===== src/rtl/tile_pkg.sv =====
// ----------------------------------------------------------------------------
// tile_pkg
// Shared constants and types for the 4x4 output-stationary systolic tile
// and its operand feeder.
//   N, DW, K, PE_LAT : array size, element width, reduction depth, PE latency
//   FEED_LEN         : cycles spent streaming skewed operands (K+N-1)
//   FLUSH_LEN        : cycles of zero feed that drain the last products
//   T_W, BEAT_W      : widths of the phase counter and the beat counter
//   feeder_state_t   : feeder FSM states
//   operand_t        : one matrix element
// ----------------------------------------------------------------------------
package tile_pkg;

   localparam int N      = 4;
   localparam int DW     = 8;
   localparam int K      = 4;
   localparam int PE_LAT = 1;

   localparam int FEED_LEN  = K + N - 1;
   localparam int FLUSH_LEN = N - 1 + PE_LAT;

   // The phase counter is shared by FEED and FLUSH, so size it for the longer one.
   localparam int T_MAX  = (FEED_LEN > FLUSH_LEN) ? FEED_LEN : FLUSH_LEN;
   localparam int T_W    = $clog2(T_MAX + 1);
   localparam int BEAT_W = (K > 1) ? $clog2(K) : 1;

   typedef logic [DW-1:0] operand_t;

   typedef enum logic [2:0] {
      LOAD,
      CLEAR,
      FEED,
      FLUSH,
      DONE
   } feeder_state_t;

endpackage


===== src/rtl/tile_feeder_skew_select.sv =====
// ----------------------------------------------------------------------------
// skew_select
// Picks the element a single row/column lane must present at feed time t.
// Lane LANE is delayed LANE cycles, so it shows element k when t == k+LANE
// and zero for every other t.
//   elems_i : the K elements of this lane, element k at [k*DW +: DW]
//   t_i     : feed time being prepared
//   elem_o  : selected element, or zero outside the lane's window
// ----------------------------------------------------------------------------
module skew_select
   import tile_pkg::*;
#(
   parameter int LANE = 0
) (
   input  logic [K*DW-1:0] elems_i,
   input  logic [T_W-1:0]  t_i,
   output operand_t        elem_o
);

   // Zero is the default so the pad region never carries a stale element;
   // at most one k can match because t is compared against distinct offsets.
   always_comb begin
      elem_o = '0;
      for (int k = 0; k < K; k++) begin
         if (t_i == T_W'(k + LANE)) begin
            elem_o = elems_i[k*DW +: DW];
         end
      end
   end

endmodule


===== src/rtl/tile_feeder.sv =====
// ----------------------------------------------------------------------------
// tile_feeder
// Operand producer for the 4x4 output-stationary systolic tile. Collects K
// beats (one column of A plus one row of B per beat), then clears the tile
// accumulators, streams the operands with diagonal skew, flushes zeros until
// the last product lands in PE(N-1,N-1), and pulses done.
//   clk, reset       : clock, synchronous active-high reset
//   in_valid/ready   : operand beat handshake (ready only in LOAD)
//   in_a, in_b       : A[i][k] at [i*DW +: DW], B[k][j] at [j*DW +: DW]
//   row_a, col_b     : skewed, zero-padded tile edge inputs (registered)
//   feed_en, acc_clr : tile enable and one-cycle accumulator clear
//   done             : one-cycle pulse, tile y outputs valid this cycle
//   busy             : high in every state except LOAD
// ----------------------------------------------------------------------------
module tile_feeder
   import tile_pkg::*;
(
   input  logic          clk,
   input  logic          reset,
   input  logic          in_valid,
   output logic          in_ready,
   input  logic [N*DW-1:0] in_a,
   input  logic [N*DW-1:0] in_b,
   output logic [N*DW-1:0] row_a,
   output logic [N*DW-1:0] col_b,
   output logic          feed_en,
   output logic          acc_clr,
   output logic          done,
   output logic          busy
);

   feeder_state_t    state_q;
   logic [BEAT_W-1:0] beatCnt_q;
   logic [T_W-1:0]   tCnt_q;
   logic [T_W-1:0]   feedT_d;

   logic [N*DW-1:0]  aBuf_q [K];
   logic [N*DW-1:0]  bBuf_q [K];

   logic             inReady_q;
   logic [N*DW-1:0]  rowA_q;
   logic [N*DW-1:0]  colB_q;
   logic             feedEn_q;
   logic             accClr_q;
   logic             done_q;
   logic             busy_q;

   logic [K*DW-1:0]  rowElems [N];
   logic [K*DW-1:0]  colElems [N];
   logic [N*DW-1:0]  rowSel;
   logic [N*DW-1:0]  colSel;

   assign in_ready = inReady_q;
   assign row_a    = rowA_q;
   assign col_b    = colB_q;
   assign feed_en  = feedEn_q;
   assign acc_clr  = accClr_q;
   assign done     = done_q;
   assign busy     = busy_q;

   // Outputs are registered, so the lanes are prepared one cycle ahead:
   // CLEAR prepares t=0, and each FEED cycle t prepares t+1.
   always_comb begin
      feedT_d = '0;
      if (state_q == FEED) begin
         feedT_d = tCnt_q + T_W'(1);
      end
   end

   // Regroup the beat-major buffer into per-lane vectors: row i needs
   // A[i][0..K-1] and column j needs B[0..K-1][j].
   always_comb begin
      for (int g = 0; g < N; g++) begin
         rowElems[g] = '0;
         colElems[g] = '0;
         for (int k = 0; k < K; k++) begin
            rowElems[g][k*DW +: DW] = aBuf_q[k][g*DW +: DW];
            colElems[g][k*DW +: DW] = bBuf_q[k][g*DW +: DW];
         end
      end
   end

   for (genvar g = 0; g < N; g++) begin : gLane
      skew_select #(.LANE(g)) uRowSel (
         .elems_i (rowElems[g]),
         .t_i     (feedT_d),
         .elem_o  (rowSel[g*DW +: DW])
      );
      skew_select #(.LANE(g)) uColSel (
         .elems_i (colElems[g]),
         .t_i     (feedT_d),
         .elem_o  (colSel[g*DW +: DW])
      );
   end

   // Feeder FSM. Every output is set on the edge that enters the state it
   // belongs to. The buffer is only written on accepted beats in LOAD, which
   // keeps it stable for the whole FEED phase; reset leaves it untouched
   // because a fresh load always overwrites every slot before use.
   always_ff @(posedge clk) begin
      if (reset) begin
         state_q   <= LOAD;
         beatCnt_q <= '0;
         tCnt_q    <= '0;
         inReady_q <= 1'b1;
         rowA_q    <= '0;
         colB_q    <= '0;
         feedEn_q  <= 1'b0;
         accClr_q  <= 1'b0;
         done_q    <= 1'b0;
         busy_q    <= 1'b0;
      end else begin
         case (state_q)
            LOAD: begin
               if (in_valid && inReady_q) begin
                  aBuf_q[beatCnt_q] <= in_a;
                  bBuf_q[beatCnt_q] <= in_b;
                  if (beatCnt_q == BEAT_W'(K - 1)) begin
                     beatCnt_q <= '0;
                     state_q   <= CLEAR;
                     inReady_q <= 1'b0;
                     accClr_q  <= 1'b1;
                     busy_q    <= 1'b1;
                  end else begin
                     beatCnt_q <= beatCnt_q + BEAT_W'(1);
                  end
               end
            end
            CLEAR: begin
               accClr_q <= 1'b0;
               feedEn_q <= 1'b1;
               tCnt_q   <= '0;
               rowA_q   <= rowSel;
               colB_q   <= colSel;
               state_q  <= FEED;
            end
            FEED: begin
               if (tCnt_q == T_W'(FEED_LEN - 1)) begin
                  tCnt_q  <= '0;
                  rowA_q  <= '0;
                  colB_q  <= '0;
                  state_q <= FLUSH;
               end else begin
                  tCnt_q <= tCnt_q + T_W'(1);
                  rowA_q <= rowSel;
                  colB_q <= colSel;
               end
            end
            FLUSH: begin
               if (tCnt_q == T_W'(FLUSH_LEN - 1)) begin
                  tCnt_q   <= '0;
                  feedEn_q <= 1'b0;
                  done_q   <= 1'b1;
                  state_q  <= DONE;
               end else begin
                  tCnt_q <= tCnt_q + T_W'(1);
               end
            end
            DONE: begin
               done_q    <= 1'b0;
               inReady_q <= 1'b1;
               busy_q    <= 1'b0;
               state_q   <= LOAD;
            end
            default: begin
               state_q <= LOAD;
            end
         endcase
      end
   end

endmodule


===== config.mk =====
export PLATFORM = asap7
export DESIGN_NAME = tile_feeder
export DESIGN_NICKNAME = d
export VERILOG_FILES = /design/src/rtl/tile_pkg.sv /design/src/rtl/tile_feeder_skew_select.sv /design/src/rtl/tile_feeder.sv
export SDC_FILE = /design/constraint.sdc
export NUM_CORES = 1
export LEC_CHECK = 0
export ABC_AREA = 1
export BUFFER_PORTS_ARGS = -buffer_cell BUFx2_ASAP7_75t_R
export CAP_MARGIN = 20
export CORE_MARGIN = 1
export CORE_UTILIZATION = 30
export CORNER = BC
export DETAILED_ROUTE_END_ITERATION = 16
export PLACE_DENSITY = 0.57
export SYNTH_ARGS = -nofsm -noshare
export SYNTH_HDL_FRONTEND = slang
export SYNTH_HIERARCHICAL = 1
export SYNTH_MINIMUM_KEEP_SIZE = 0
export SYNTH_SLANG_ARGS = --single-unit
export TNS_END_PERCENT = 10

===== constraint.sdc =====
# times in ps, capacitances in fF
create_clock -name clk -period 330 [get_ports clk]
set_input_delay 66 -clock clk [delete_from_list [all_inputs] [get_ports clk]]
set_output_delay 66 -clock clk [all_outputs]
set_load 2 [all_outputs]

==> impl_summary.md, run 1 <==
Placed design
Routability-driven placement finished with a final weighted congestion of 0.535. The number of placed instances, taps included, is 2887. Port buffering added 135 buffers.

Prior to clock tree synthesis, the placed netlist has a worst setup slack of 30.6 ps. Detailed placement ended at an HPWL of 4.20 mm.

Cells and area
The area growth from synthesis to layout is 5.68%. The net count reported at finish is roughly 2700. Registers take 97.1 um2. Of the cells placed in the final design, the portion with a size suffix greater than 1 is around 11%. After the flow finishes, the layout carries non-filler instances totaling about 2900. The area of the multi-input gates is 165 um2.

The number of antenna diodes in the final layout is 0. The end-of-flow core utilization is 32.0%. The number of fillers in the final layout is 4772.

Global route
For this run, global-route usage on M4 was measured as 1.25%. The largest net degree at the start of global routing is 66. The global-route layer with the greatest usage is M2. The first global-routing pass estimated 9.30 mm of wire. The via count of the first global-routing pass is 16300. The global-route congestion overflow total is 0. The fraction of M2 tracks used by global routing is 15.8%.

The global-route track usage on M3 is approximately an eighth. Global routing used 6.42% of the available tracks.

Die
The core region is 1000 um2. The overall die width is between 30 and 40 um. The starting density of the core is between 30% and 40%. The die covers approximately 1100 um2.

The row count is 117. From bottom edge to top edge, the die measures 33.8 um. 136 I/O pins were placed.

Critical path
At the worst endpoint, the arrival time is 360 ps. The largest fanout on the critical path is 11. The critical path goes through INVx1, AO21x1, NAND2x1, AND2x2, BUFx3, AND3x1, NAND2x2, NAND3x2, AOI21x1, NOR2x1.

The type of destination of the critical path is a flip-flop. For this design, the slowest cell found on the critical path is DFFHQNx1_ASAP7_75t_R. The worst endpoint required time is 389 ps. The critical path's largest stage delay is 54 ps.

By startpoint and endpoint, the worst setup path is classified as flip-flop to flip-flop. The worst setup path is launched from a flip-flop. The number of cells on the worst reg-to-reg path is 10.

Synthesis
Dividing the synthesized area by the synthesized cell count gives 0.117 um2. The area share of the leading cell type in the synthesized netlist is 32.0%. The most common flop cell mapped by yosys is DFFHQNx1_ASAP7_75t_R. Summing the sequential cell areas from Yosys gives 32.0% of the chip area.

The post-synthesis sequential element count is 333. The cell area that synthesis handed to floorplanning was 304 um2. The area share of and/or/nand/nor cells after synthesis is 47.9%.

Summing the areas of all fa, ha and maj instances in the mapped netlist gives 0% of the synthesized area. After synthesis, the most frequently instantiated cells are 593 x NAND2x1_ASAP7_75t_R, 552 x INVx1_ASAP7_75t_R, 333 x DFFHQNx1_ASAP7_75t_R. In the synthesized netlist, the number of instances is 2588. After synthesis, the largest family of logic cells by area is simple AND/OR/NAND/NOR gates.

For this run, the number of Yosys warnings is 40. Ranked by total cell area, the synthesized netlist is headed by DFFHQNx1_ASAP7_75t_R 32%, NAND2x1_ASAP7_75t_R 17%, NAND3x1_ASAP7_75t_R 14%. When the netlist entered floorplanning its net count stood at 2655. After synthesis, the netlist uses 27 different library cells. Summing the areas of all xor and xnor instances in the mapped netlist gives less than 1% of the synthesized area. The area fraction in compound gates after synthesis is around 6.2%. In the synthesized netlist the async set-or-reset flop fraction comes to 0%. The most frequently used cell type in the post-synthesis netlist is NAND2x1_ASAP7_75t_R. The largest area contributor in the netlist is DFFHQNx1_ASAP7_75t_R.

Timing
The worst-case hold slack is 14.6 ps. The count of final max-slew check failures is 0. The number of hold violations in the final report is 0. In this run the tightest slew margin relative to its limit is 19.5%. The fraction of the cycle the final worst path needs is just over 90%.

Setup repair after global routing left no endpoint under its margin. The final number of setup-violating endpoints is 0. Timing would allow up to 3.32 GHz. The worst clock skew on the final layout is 7.42 ps. The total negative slack is 0 ps. After layout, the minimum clock period comes to 301 ps. Setup slack closes at 28.7 ps. For the pin with the worst max-slew slack, the measured transition is 258 ps.

Detailed routing
The via density per instance is 6.11. For this block, wires on M2 add up to 2.75 mm. The M4 wire length is 298 um. The first TritonRoute pass finished after 4 iterations. The first routing iteration left 162 violations. Summed over all nets, wire length on M3 after detailed routing comes to 2.90 mm. Wires add up to 6.13 mm. The DRC violations left is 0. The total vias in the final route is 17800. The routed wire length per instance is ~2.1 um. The count of nets left with antenna violations once routing finished came out at 0.

Power and ir drop
The sequential share of power is 38.1%. Net switching is 41.0% of the power. The power density over the cells is 26000 nW/um2.

Combinational logic burns roughly 47% of the power. The fraction of power consumed by the clock network is 15.2%. Across the VDD grid, the largest voltage drop is between 0.009 and 0.01 V. The internal power of the cells is 4.92 mW. The leakage component of the power is 195 nW. The reported net switching power is approximately 3.4 mW.

Run status
The flow ran to the end, and the final reports show no timing, DRC or antenna violations.

Clock tree
Once the clock tree was built, the setup fixing pass inserted 0 buffers. TritonCTS created 20 clock buffers. The maximum clock path buffer count is 3. In this run the number of H-tree levels came out at 1.

The total of hold buffers inserted after clock tree synthesis is 0. The CTS tree is done. Clock-pin slew was measured on the worst setup and hold paths at ~22 ps. The number of sinks driven by the clock tree is 333. The root buffer cell is BUFx8_ASAP7_75t_R.

In this run, post-CTS repair resized a total of 0 instances. The clock latency of the later-clocked register in the worst-skew pair is 75 ps.

Worst hold path
The worst hold path belongs to the class input port to flip-flop. The count of cells along the worst hold path is 3.

Flow run
The number of max-cap violations is 0.
[cells in the final DEF (no fill, tap or decap), types with 26 or more instances in the layout]
cell type and instances:
AO21x1_ASAP7_75t_R 70, AOI21x1_ASAP7_75t_R 87, BUFx2_ASAP7_75t_R 137, BUFx3_ASAP7_75t_R 36, BUFx6f_ASAP7_75t_R 29, DFFHQNx1_ASAP7_75t_R 333
INVx1_ASAP7_75t_R 551, NAND2x1_ASAP7_75t_R 592, NAND2x2_ASAP7_75t_R 26, NAND3x1_ASAP7_75t_R 260, NOR2x1_ASAP7_75t_R 299, NOR3x1_ASAP7_75t_R 99
[layer usage]
metal / vias to the layer above / share of wire [%]
M2: 9700 / 45
M3: 402 / 47
M4: 106 / 4.9
M1: 7634 / -
M6: 0 / 0
M5: 0 / 2.9
M7: - / 0
[worst max-delay path, delay by kind of cell, from the launching register on]
kind                   cells  cell delay [ps]
buffers and inverters      2               55
AOI/OAI and AO/OA          2               35
DFF                        1               54
and+or+nand+nor            6              140
[worst paths after layout]
check                  from  slack [ps]      endpoint
hold / removal      in_b[6]          15  bBuf_q[1][6]
hold reg to reg        busy          37          busy
setup reg to reg  tCnt_q[0]          29     row_a[15]
setup / recovery  tCnt_q[0]          29     row_a[15]
[cells by family after synthesis]
family | count (synthesis)
flip-flops | 333
AND/OR/NAND/NOR | 1319
buffers and inverters | 755
XOR/XNOR | 1
AO/OA/AOI/OAI | 180
[registers in the layout, indices dropped and copies added, names as in the netlist, 2 cells and up]
register	flops
aBuf_q	128
tCnt_q	3
beatCnt_q	2
row_a	32
state_q	3
bBuf_q	128
col_b	32
[through the flow]
step | instance area, um2 | total power [mW]
6_report | 321 | 8.34
5_1_grt | 321 | 8.65
4_1_cts | 321 | 8.39
3_5_place_dp | 313 | 7.13
3_3_place_gp | 313 | 7.12
2_1_floorplan | 304 | 6.67
[power groups by stage]
stage / Combinational (mW) / Sequential (mW) / Clock [mW]
6_report: 3.89 / 3.18 / 1.27
4_1_cts: 3.91 / 3.19 / 1.29
2_1_floorplan: 3.47 / 3.20 / 0
3_3_place_gp: 3.88 / 3.24 / 0
3_5_place_dp: 3.89 / 3.25 / 0
5_1_grt: 4.11 / 3.21 / 1.33
[final cells by class]
type | instances | area share, %
multi-input cells | 1500 | 51.4
flip-flops and latches | 333 | 30.2
inverters | 561 | 7.72
repair buffers | 200 | 5.36
well taps | 293 | 2.66
clock buffers | 32 | 2.54
clock inverters | 3 | 0.0817
Note: power is estimated with default switching activity, not from simulation.
==> run 2, diff against run 1 <==
--- a/config.mk
+++ b/config.mk
@@ -13,6 +13,7 @@
 export CORNER = BC
 export DETAILED_ROUTE_END_ITERATION = 16
 export PLACE_DENSITY = 0.57
+export REMOVE_ABC_BUFFERS = 1
 export SYNTH_ARGS = -nofsm -noshare
 export SYNTH_HDL_FRONTEND = slang
 export SYNTH_HIERARCHICAL = 1
==> impl_summary.md, run 2 (synthesis gave the netlist of run 1 again) <==
Clock tree
The clock slew seen by the registers of the worst setup and hold paths is 15 ps (-7 ps). The number of cells upsized or downsized after cts is 0 (unchanged). The number of levels in the clock H-tree is 1 (unchanged).

The maximum clock path buffer count is 3 (unchanged). The CTS tree is done. The number of setup buffers added after CTS is 0 (unchanged). The clock latency of the later-clocked register in the worst-skew pair was 70 ps (-5 ps). The number of buffers created by CTS came to 21 (+5.0%). The number of sinks driven by the clock tree was 333 (unchanged). The total of hold buffers inserted after clock tree synthesis came to 0 (unchanged). The root buffer cell chosen for the clock tree is BUFx8_ASAP7_75t_R.

Critical path
The minimum setup slack among reg-to-reg paths came to 39 ps (+10 ps). The cell with the largest stage delay on the worst path is DFFHQNx1_ASAP7_75t_R. Traced cell by cell, the critical path runs through INVx1, NAND3x1, NOR2x2, BUFx6f, NOR2x1, NAND2x2, NOR2x1, NOR2x1, NAND2x1, AOI21x1, NOR2x1.

The arrival time of the worst setup path came to 350 ps (-10 ps). The worst endpoint required time was 389 ps (about the same). The type of origin of the critical path is a flip-flop. The critical path is of the flip-flop to flip-flop type. The critical path's largest stage delay is 57 ps (+3 ps). The worst setup path is captured at a flip-flop.

The most prevalent standard cell on the critical path is NOR2x1_ASAP7_75t_R. The largest fanout on the critical path was 11 (unchanged).

Timing
The number of hold violations in the final report came to 0 (unchanged). The count of final max-slew check failures came to 0 (unchanged). The worst slew margin relative to its limit is 50.6% (+31 points).

The post-route minimum period is 291 ps (-10.4 ps). The slew at the pin closest to its max-slew limit is 158 ps (-99.5 ps). The worst clock skew on the final layout is 7.19 ps (-0.233 ps). The final number of setup-violating endpoints is 0 (unchanged). Setup repair after global routing left no endpoint under its margin. The fraction of the cycle the final worst path needs is 88.1% (-3.2 points).

The achievable frequency is 3.44 GHz (+3.6%).

Global route
The global-route congestion overflow total is 0 (unchanged). The aggregate global-route resource usage is 6.38% (-0.035 points). The via count of the first global-routing pass is 16200 (-0.82%). The largest net degree at the start of global routing is 97 (+47%).

The global-route wire length before repair was 9.22 mm (-0.85%).

Detailed routing
The M4 wire length is 338 um (+13%). The total routed wire length on the M2 layer is 2.89 mm (+5.0%). The routed length on M3 was 2.66 mm (-8.3%). The routed wire length per instance came to 2.10 um (+0.23%). The overall routed net length is 6.12 mm (-0.15%).

The total vias in the final route was 17800 (+0.017%). The DRC violation total after the first TritonRoute iteration is 222 (+37%). The number of iterations in the first detailed-routing pass came to 4 (unchanged). The DRC violations left is 0 (unchanged).

The via density per instance is 6.13 (+0.39%). The number of routed nets with antenna violations is 0 (unchanged).

Cells and area
In the final layout, the registers with the most flip-flops are aBuf_q x128, bBuf_q x128. The end-of-flow core utilization is 32.0% (-0.057 points). From synthesis to final layout, the design area changed by 5.49%. The sequential cell area in the final layout is 97.1 um2 (unchanged). The number of fillers in the final layout is 4853 (+1.7%). The net count reported at finish was 2676 (-0.26%).

The area of the multi-input gates is 165 um2 (about the same). The final design area excluding fillers is 320 um2 (-0.18%). The ratio of cells with drive above 1 in the final layout is 11.0% (-0.37 points). The number of diodes is 0 (unchanged). The library cell used most frequently in the layout, excluding fill and tap cells, is NAND2x1_ASAP7_75t_R. In the layout the commonest cells are 592 x NAND2x1_ASAP7_75t_R, 551 x INVx1_ASAP7_75t_R, 333 x DFFHQNx1_ASAP7_75t_R.

Power and ir drop
The largest voltage drop on the vdd net is 0.00731 V (-23%). The power density over the cells is 25900 nW/um2 (-0.24%). The leakage component of the power is 194 nW (-0.53%).

Placed design
The half-perimeter wire length after detailed placement is 4.12 mm (-1.7%). The number of input and output port buffers inserted was 135 (unchanged). The routability congestion estimate is 0.526 (-1.7%).

The area after detailed placement is 312 um2 (-0.17%).

Die
The die footprint is 1140 um2 (unchanged). The row count is 117 (unchanged). The die height is 33.8 um (unchanged). The core outline area is 1000 um2 (unchanged). The starting density of the core is 30.3% (unchanged). The overall die width is 33.8 um (unchanged). The top-level I/O count is 136 (unchanged).

Run status
The flow ran to the end, and the final reports show no timing, DRC or antenna violations.

Flow run
The number of max-cap violations came to 0 (unchanged).

Worst hold path
The path class of the tightest hold or removal check is input port to flip-flop.
-- run 2: changes by cell type in the layout (fill, tap and decap cells not counted) --
cell                    before  now
BUFx3_ASAP7_75t_R           36   31
BUFx6f_ASAP7_75t_R          29   25
BUFx4f_ASAP7_75t_R           5    2
BUFx12_ASAP7_75t_R           3    1
BUFx24_ASAP7_75t_R           1    3
AND2x2_ASAP7_75t_R           5    4
AND2x4_ASAP7_75t_R           0    1
CKINVDCx10_ASAP7_75t_R       0    1
INVx5_ASAP7_75t_R            2    3
INVx6_ASAP7_75t_R            1    0
-- run 2: layer usage --
layer  track usage (%)  vias up
M7                   0        -
M6                   0        0
M5                1.53        4
M4                1.34      103
M3                11.8      481
M2                16.6     9640
M1                   -     7617
-- run 2: final timing paths --
check / startpoint / endpoint / cells after the start
hold / removal: in_b[5] / bBuf_q[3][5] / 3
setup / recovery: state_q[1] / row_a[18] / 11
setup reg to reg: state_q[1] / row_a[18] / 11
hold reg to reg: busy / busy / 1
-- run 2: worst max-delay path, delay by kind of cell (launching register included) --
| family | cells | cell delay, ps |
|---|---|---|
| and+or+nand+nor | 8 | 143 |
| buffers and inverters | 2 | 57 |
| DFF | 1 | 57 |
| AOI/OAI and AO/OA | 1 | 10 |
-- run 2: layout make-up --
class | instances | share of cell area (%)
clock inverters | 4 | 0.187
multi-input cells | 1500 | 51.5
inverters | 561 | 7.73
flip-flops and latches | 333 | 30.3
well taps | 293 | 2.67
clock buffers | 28 | 2.43
repair buffers | 192 | 5.19
-- run 2: per-stage QoR --
stage | instances | TNS (ps) | hold slack (ps) | power (mW) | setup WS, ps
final | 2911 | 0 | 19.6 | 8.30 | 39.1
after floorplan | 2394 | -199801 | 35.2 | 5.57 | -874
after global placement | 2879 | 0 | 37.9 | 7.13 | 42.7
after global routing | 2911 | 0 | 13.6 | 8.64 | 25.9
after CTS | 2911 | 0 | 9.34 | 8.38 | 39.0
after detailed placement | 2879 | 0 | 37.3 | 7.14 | 40.6
-- run 2: power by group --
| part | switching, mW | total (mW) | internal (mW) |
|---|---|---|---|
| clock | 0.582 | 1.26 | 0.674 |
| combinational | 2.59 | 3.86 | 1.27 |
| sequential | 0.269 | 3.19 | 2.92 |
| total | 3.44 | 8.30 | 4.87 |
==> run 3, diff against run 2 <==
--- a/config.mk
+++ b/config.mk
@@ -7,7 +7,7 @@
 export LEC_CHECK = 0
 export ABC_AREA = 1
 export BUFFER_PORTS_ARGS = -buffer_cell BUFx2_ASAP7_75t_R
-export CAP_MARGIN = 20
+export CAP_MARGIN = 10
 export CORE_MARGIN = 1
 export CORE_UTILIZATION = 30
 export CORNER = BC
==> constraint.sdc (replaced) <==
# times in ps, capacitances in fF
create_clock -name clk -period 290 [get_ports clk]
set_input_delay 29 -clock clk [delete_from_list [all_inputs] [get_ports clk]]
set_output_delay 29 -clock clk [all_outputs]
set_load 2 [all_outputs]
==> impl_summary.md, run 3 (synthesis gave the netlist of run 1 again) <==
Critical path
The worst endpoint required time came to 355 ps (-34 ps). The capture point of the worst reg-to-reg path is row_a[23]. The largest fanout on the critical path came to 14 (+3).

The cell with the largest stage delay on the worst path is DFFHQNx1_ASAP7_75t_R. Traced cell by cell, the critical path runs through NAND2x1, NOR2x1, AND2x2, BUFx6f, BUFx6f, NAND2x2, NOR3x1, NOR2x1, NAND2x1, AOI21x1, NOR2x1. The most prevalent standard cell on the critical path is NOR2x1_ASAP7_75t_R. The minimum setup slack among reg-to-reg paths is 13 ps (-26 ps). The arrival time of the worst setup path came to 342 ps (-8 ps). The worst setup path is launched from a flip-flop. In this run the critical register-to-register path is launched from state_q[0]. STA classifies the critical path endpoint as a flip-flop. The number of cells on the worst reg-to-reg path was 11 (unchanged).

The critical path's largest stage delay was 57 ps (about the same). The worst setup path is of the flip-flop to flip-flop kind.

Timing
The slew at the pin closest to its max-slew limit is 139 ps (-19.6 ps). The worst clock skew on the final layout is 7.74 ps (+0.555 ps). Setup repair after global routing left no endpoint under its margin.

The fraction of the cycle the final worst path needs was 95.7% (+7.5 points). The achievable frequency is 3.61 GHz (+4.9%). The worst slew margin relative to its limit is 56.7% (+6.1 points).

The count of final max-slew check failures is 0 (unchanged). The post-route minimum period came to 277 ps (-13.5 ps). The number of hold violations in the final report is 0 (unchanged). The final number of setup-violating endpoints is 0 (unchanged).

Global route
The aggregate global-route resource usage is 6.51% (+0.12 points). The global-route congestion overflow total is 0 (unchanged). The global-route wire length before repair came to 9.50 mm (+3.1%). The via count of the first global-routing pass is 17000 (+5.1%). The largest net degree at the start of global routing is 73 (-25%).

Power and ir drop
The fraction of power consumed by the clock network came to 14.9% (-0.2 points). The leakage component of the power is 206 nW (+5.9%). The internal power of the cells was 5.61 mW (+15%).

The total chip power came to 9.55 mW (+15%). The sequential share of power is 38.1% (-0.3 points). The power density over the cells was 28500 nW/um2 (+10%). The reported net switching power is 3.94 mW (+15%). The switching share of total power is 41.3% (-0.094 points). The largest voltage drop on the vdd net is 0.0124 V (+70%). The combinational cell fraction of total power is 47.0% (+0.5 points).

Clock tree
The number of sinks driven by the clock tree was 333 (unchanged). The maximum clock path buffer count is 3 (unchanged). The clock slew seen by the registers of the worst setup and hold paths is 16 ps (about the same).

The root buffer cell is BUFx8_ASAP7_75t_R. The number of levels in the clock H-tree is 1 (unchanged). The CTS tree is done. The number of buffers created by CTS is 20 (-4.8%). The clock latency of the later-clocked register in the worst-skew pair is 71 ps (about the same).

Cells and area
The area growth from synthesis to layout is 10.3%. Leaving out fill and tap cells, the most frequent cells in the layout are 592 x NAND2x1_ASAP7_75t_R, 551 x INVx1_ASAP7_75t_R, 333 x DFFHQNx1_ASAP7_75t_R. The most common cell after layout, fill and taps aside is NAND2x1_ASAP7_75t_R. The area of the multi-input gates came to 165 um2 (unchanged). The net count reported at finish is 2857 (+6.8%). The number of diodes is 0 (unchanged). The largest registers in the layout are aBuf_q x128, bBuf_q x128. The final design area excluding fillers is 335 um2 (+4.5%). The number of fillers in the final layout was 4892 (+0.80%).

The sequential cell area in the final layout is 97.1 um2 (unchanged). The ratio of cells with drive above 1 in the final layout is 16.9% (+5.8 points).

Flow run
The number of max-cap violations is 0 (unchanged).

Worst hold path
The startpoint of the worst hold path is in_a[1]. The path with the worst hold slack has its endpoint at aBuf_q[1][1]. The tightest min-delay check is of the input port to flip-flop type. The count of cells along the worst hold path is 5 (+2).

Detailed routing
The routed wire length per instance is 2.00 um (-5.0%). The number of routed nets with antenna violations was 0 (unchanged). The via density per instance is 6.00 (-2.1%).

The number of iterations in the first detailed-routing pass was 4 (unchanged). The overall routed net length came to 6.18 mm (+0.98%). The DRC violations left is 0 (unchanged). The total vias in the final route came to 18600 (+4.1%). The DRC violation total after the first TritonRoute iteration is 164 (-26%).

Placed design
The half-perimeter wire length after detailed placement is 4.20 mm (+1.8%). The routability congestion estimate is 0.534 (+1.5%). The number of input and output port buffers inserted is 135 (unchanged). The area after detailed placement is 314 um2 (+0.76%).

Die
The starting density of the core was 30.3% (unchanged). The row count is 117 (unchanged). The overall die width came to 33.8 um (unchanged). The top-level I/O count is 136 (unchanged). The die height is 33.8 um (unchanged).

The core outline area is 1000 um2 (unchanged). The die footprint was 1140 um2 (unchanged).

Run status
The run finished with clean final reports.
==> run 3: worst max-delay path by stage <==
stage | slack (ps) | endpoint | cells past startpoint | start
finish | 13 | row_a[23] | 11 | state_q[0]
CTS | 17 | row_a[11] | 10 | state_q[0]
global route | 3 | col_b[23] | 10 | state_q[1]
global placement | 18 | col_b[19] | 10 | state_q[1]
detailed placement | 17 | col_b[5] | 12 | tCnt_q[1]
floorplan | -914 | acc_clr | 4 | state_q[2]
==> run 3: repair_timing <==
action                     4_1_cts  5_1_grt
hold buffers                   158        0
resized for setup                0        0
hold endpoints to repair       258        0
setup buffers                    0        5
setup endpoints to repair        0        1
==> run 3: stage by stage <==
| step | hold WS [ps] | setup WS (ps) | utilization (%) | setup TNS [ps] | cells |
|---|---|---|---|---|---|
| 3_3_place_gp | 36.5 | 18.3 | 31.4 | 0 | 2898 |
| 3_5_place_dp | 36.4 | 16.6 | 31.4 | 0 | 2898 |
| 5_1_grt | 1.50 | 3.00 | 33.4 | 0 | 3094 |
| 6_report | 5.13 | 12.6 | 33.4 | 0 | 3094 |
| 2_1_floorplan | 23.7 | -914 | - | -212721 | 2394 |
| 4_1_cts | 0.0193 | 16.9 | 33.4 | 0 | 3089 |
==> run 3: worst max-delay path: cells and delay by family, from the launching register on <==
kind | cells | cell delay (ps)
simple gates | 8 | 143
compound gates | 1 | 9
flops | 1 | 57
buf+inv | 2 | 47
==> run 3: power groups by stage <==
stage,registers [mW],clock network [mW],logic (mW)
4_1_cts,3.65,1.45,4.53
3_5_place_dp,3.71,0,4.46
5_1_grt,3.68,1.50,4.77
3_3_place_gp,3.71,0,4.46
2_1_floorplan,3.31,0,2.87
6_report,3.63,1.42,4.49
==> run 3: layout make-up <==
class                   count  share of cell area, %
well taps                 293                   2.55
flip-flops and latches    333                   29.0
repair buffers            374                   9.26
multi-input cells        1500                   49.3
clock buffers              30                   2.29
clock inverters             3                  0.257
inverters                 561                   7.39
==> run 3: per-layer routing <==
layer | vias up | GRT usage [%] | wire length (um)
M7 | - | 0 | 0
M6 | 0 | 0 | 0
M5 | 0 | 1.09 | 143
M4 | 96 | 1.08 | 330
M3 | 490 | 12.9 | 2880
M2 | 10000 | 16.6 | 2820
M1 | 7980 | - | -
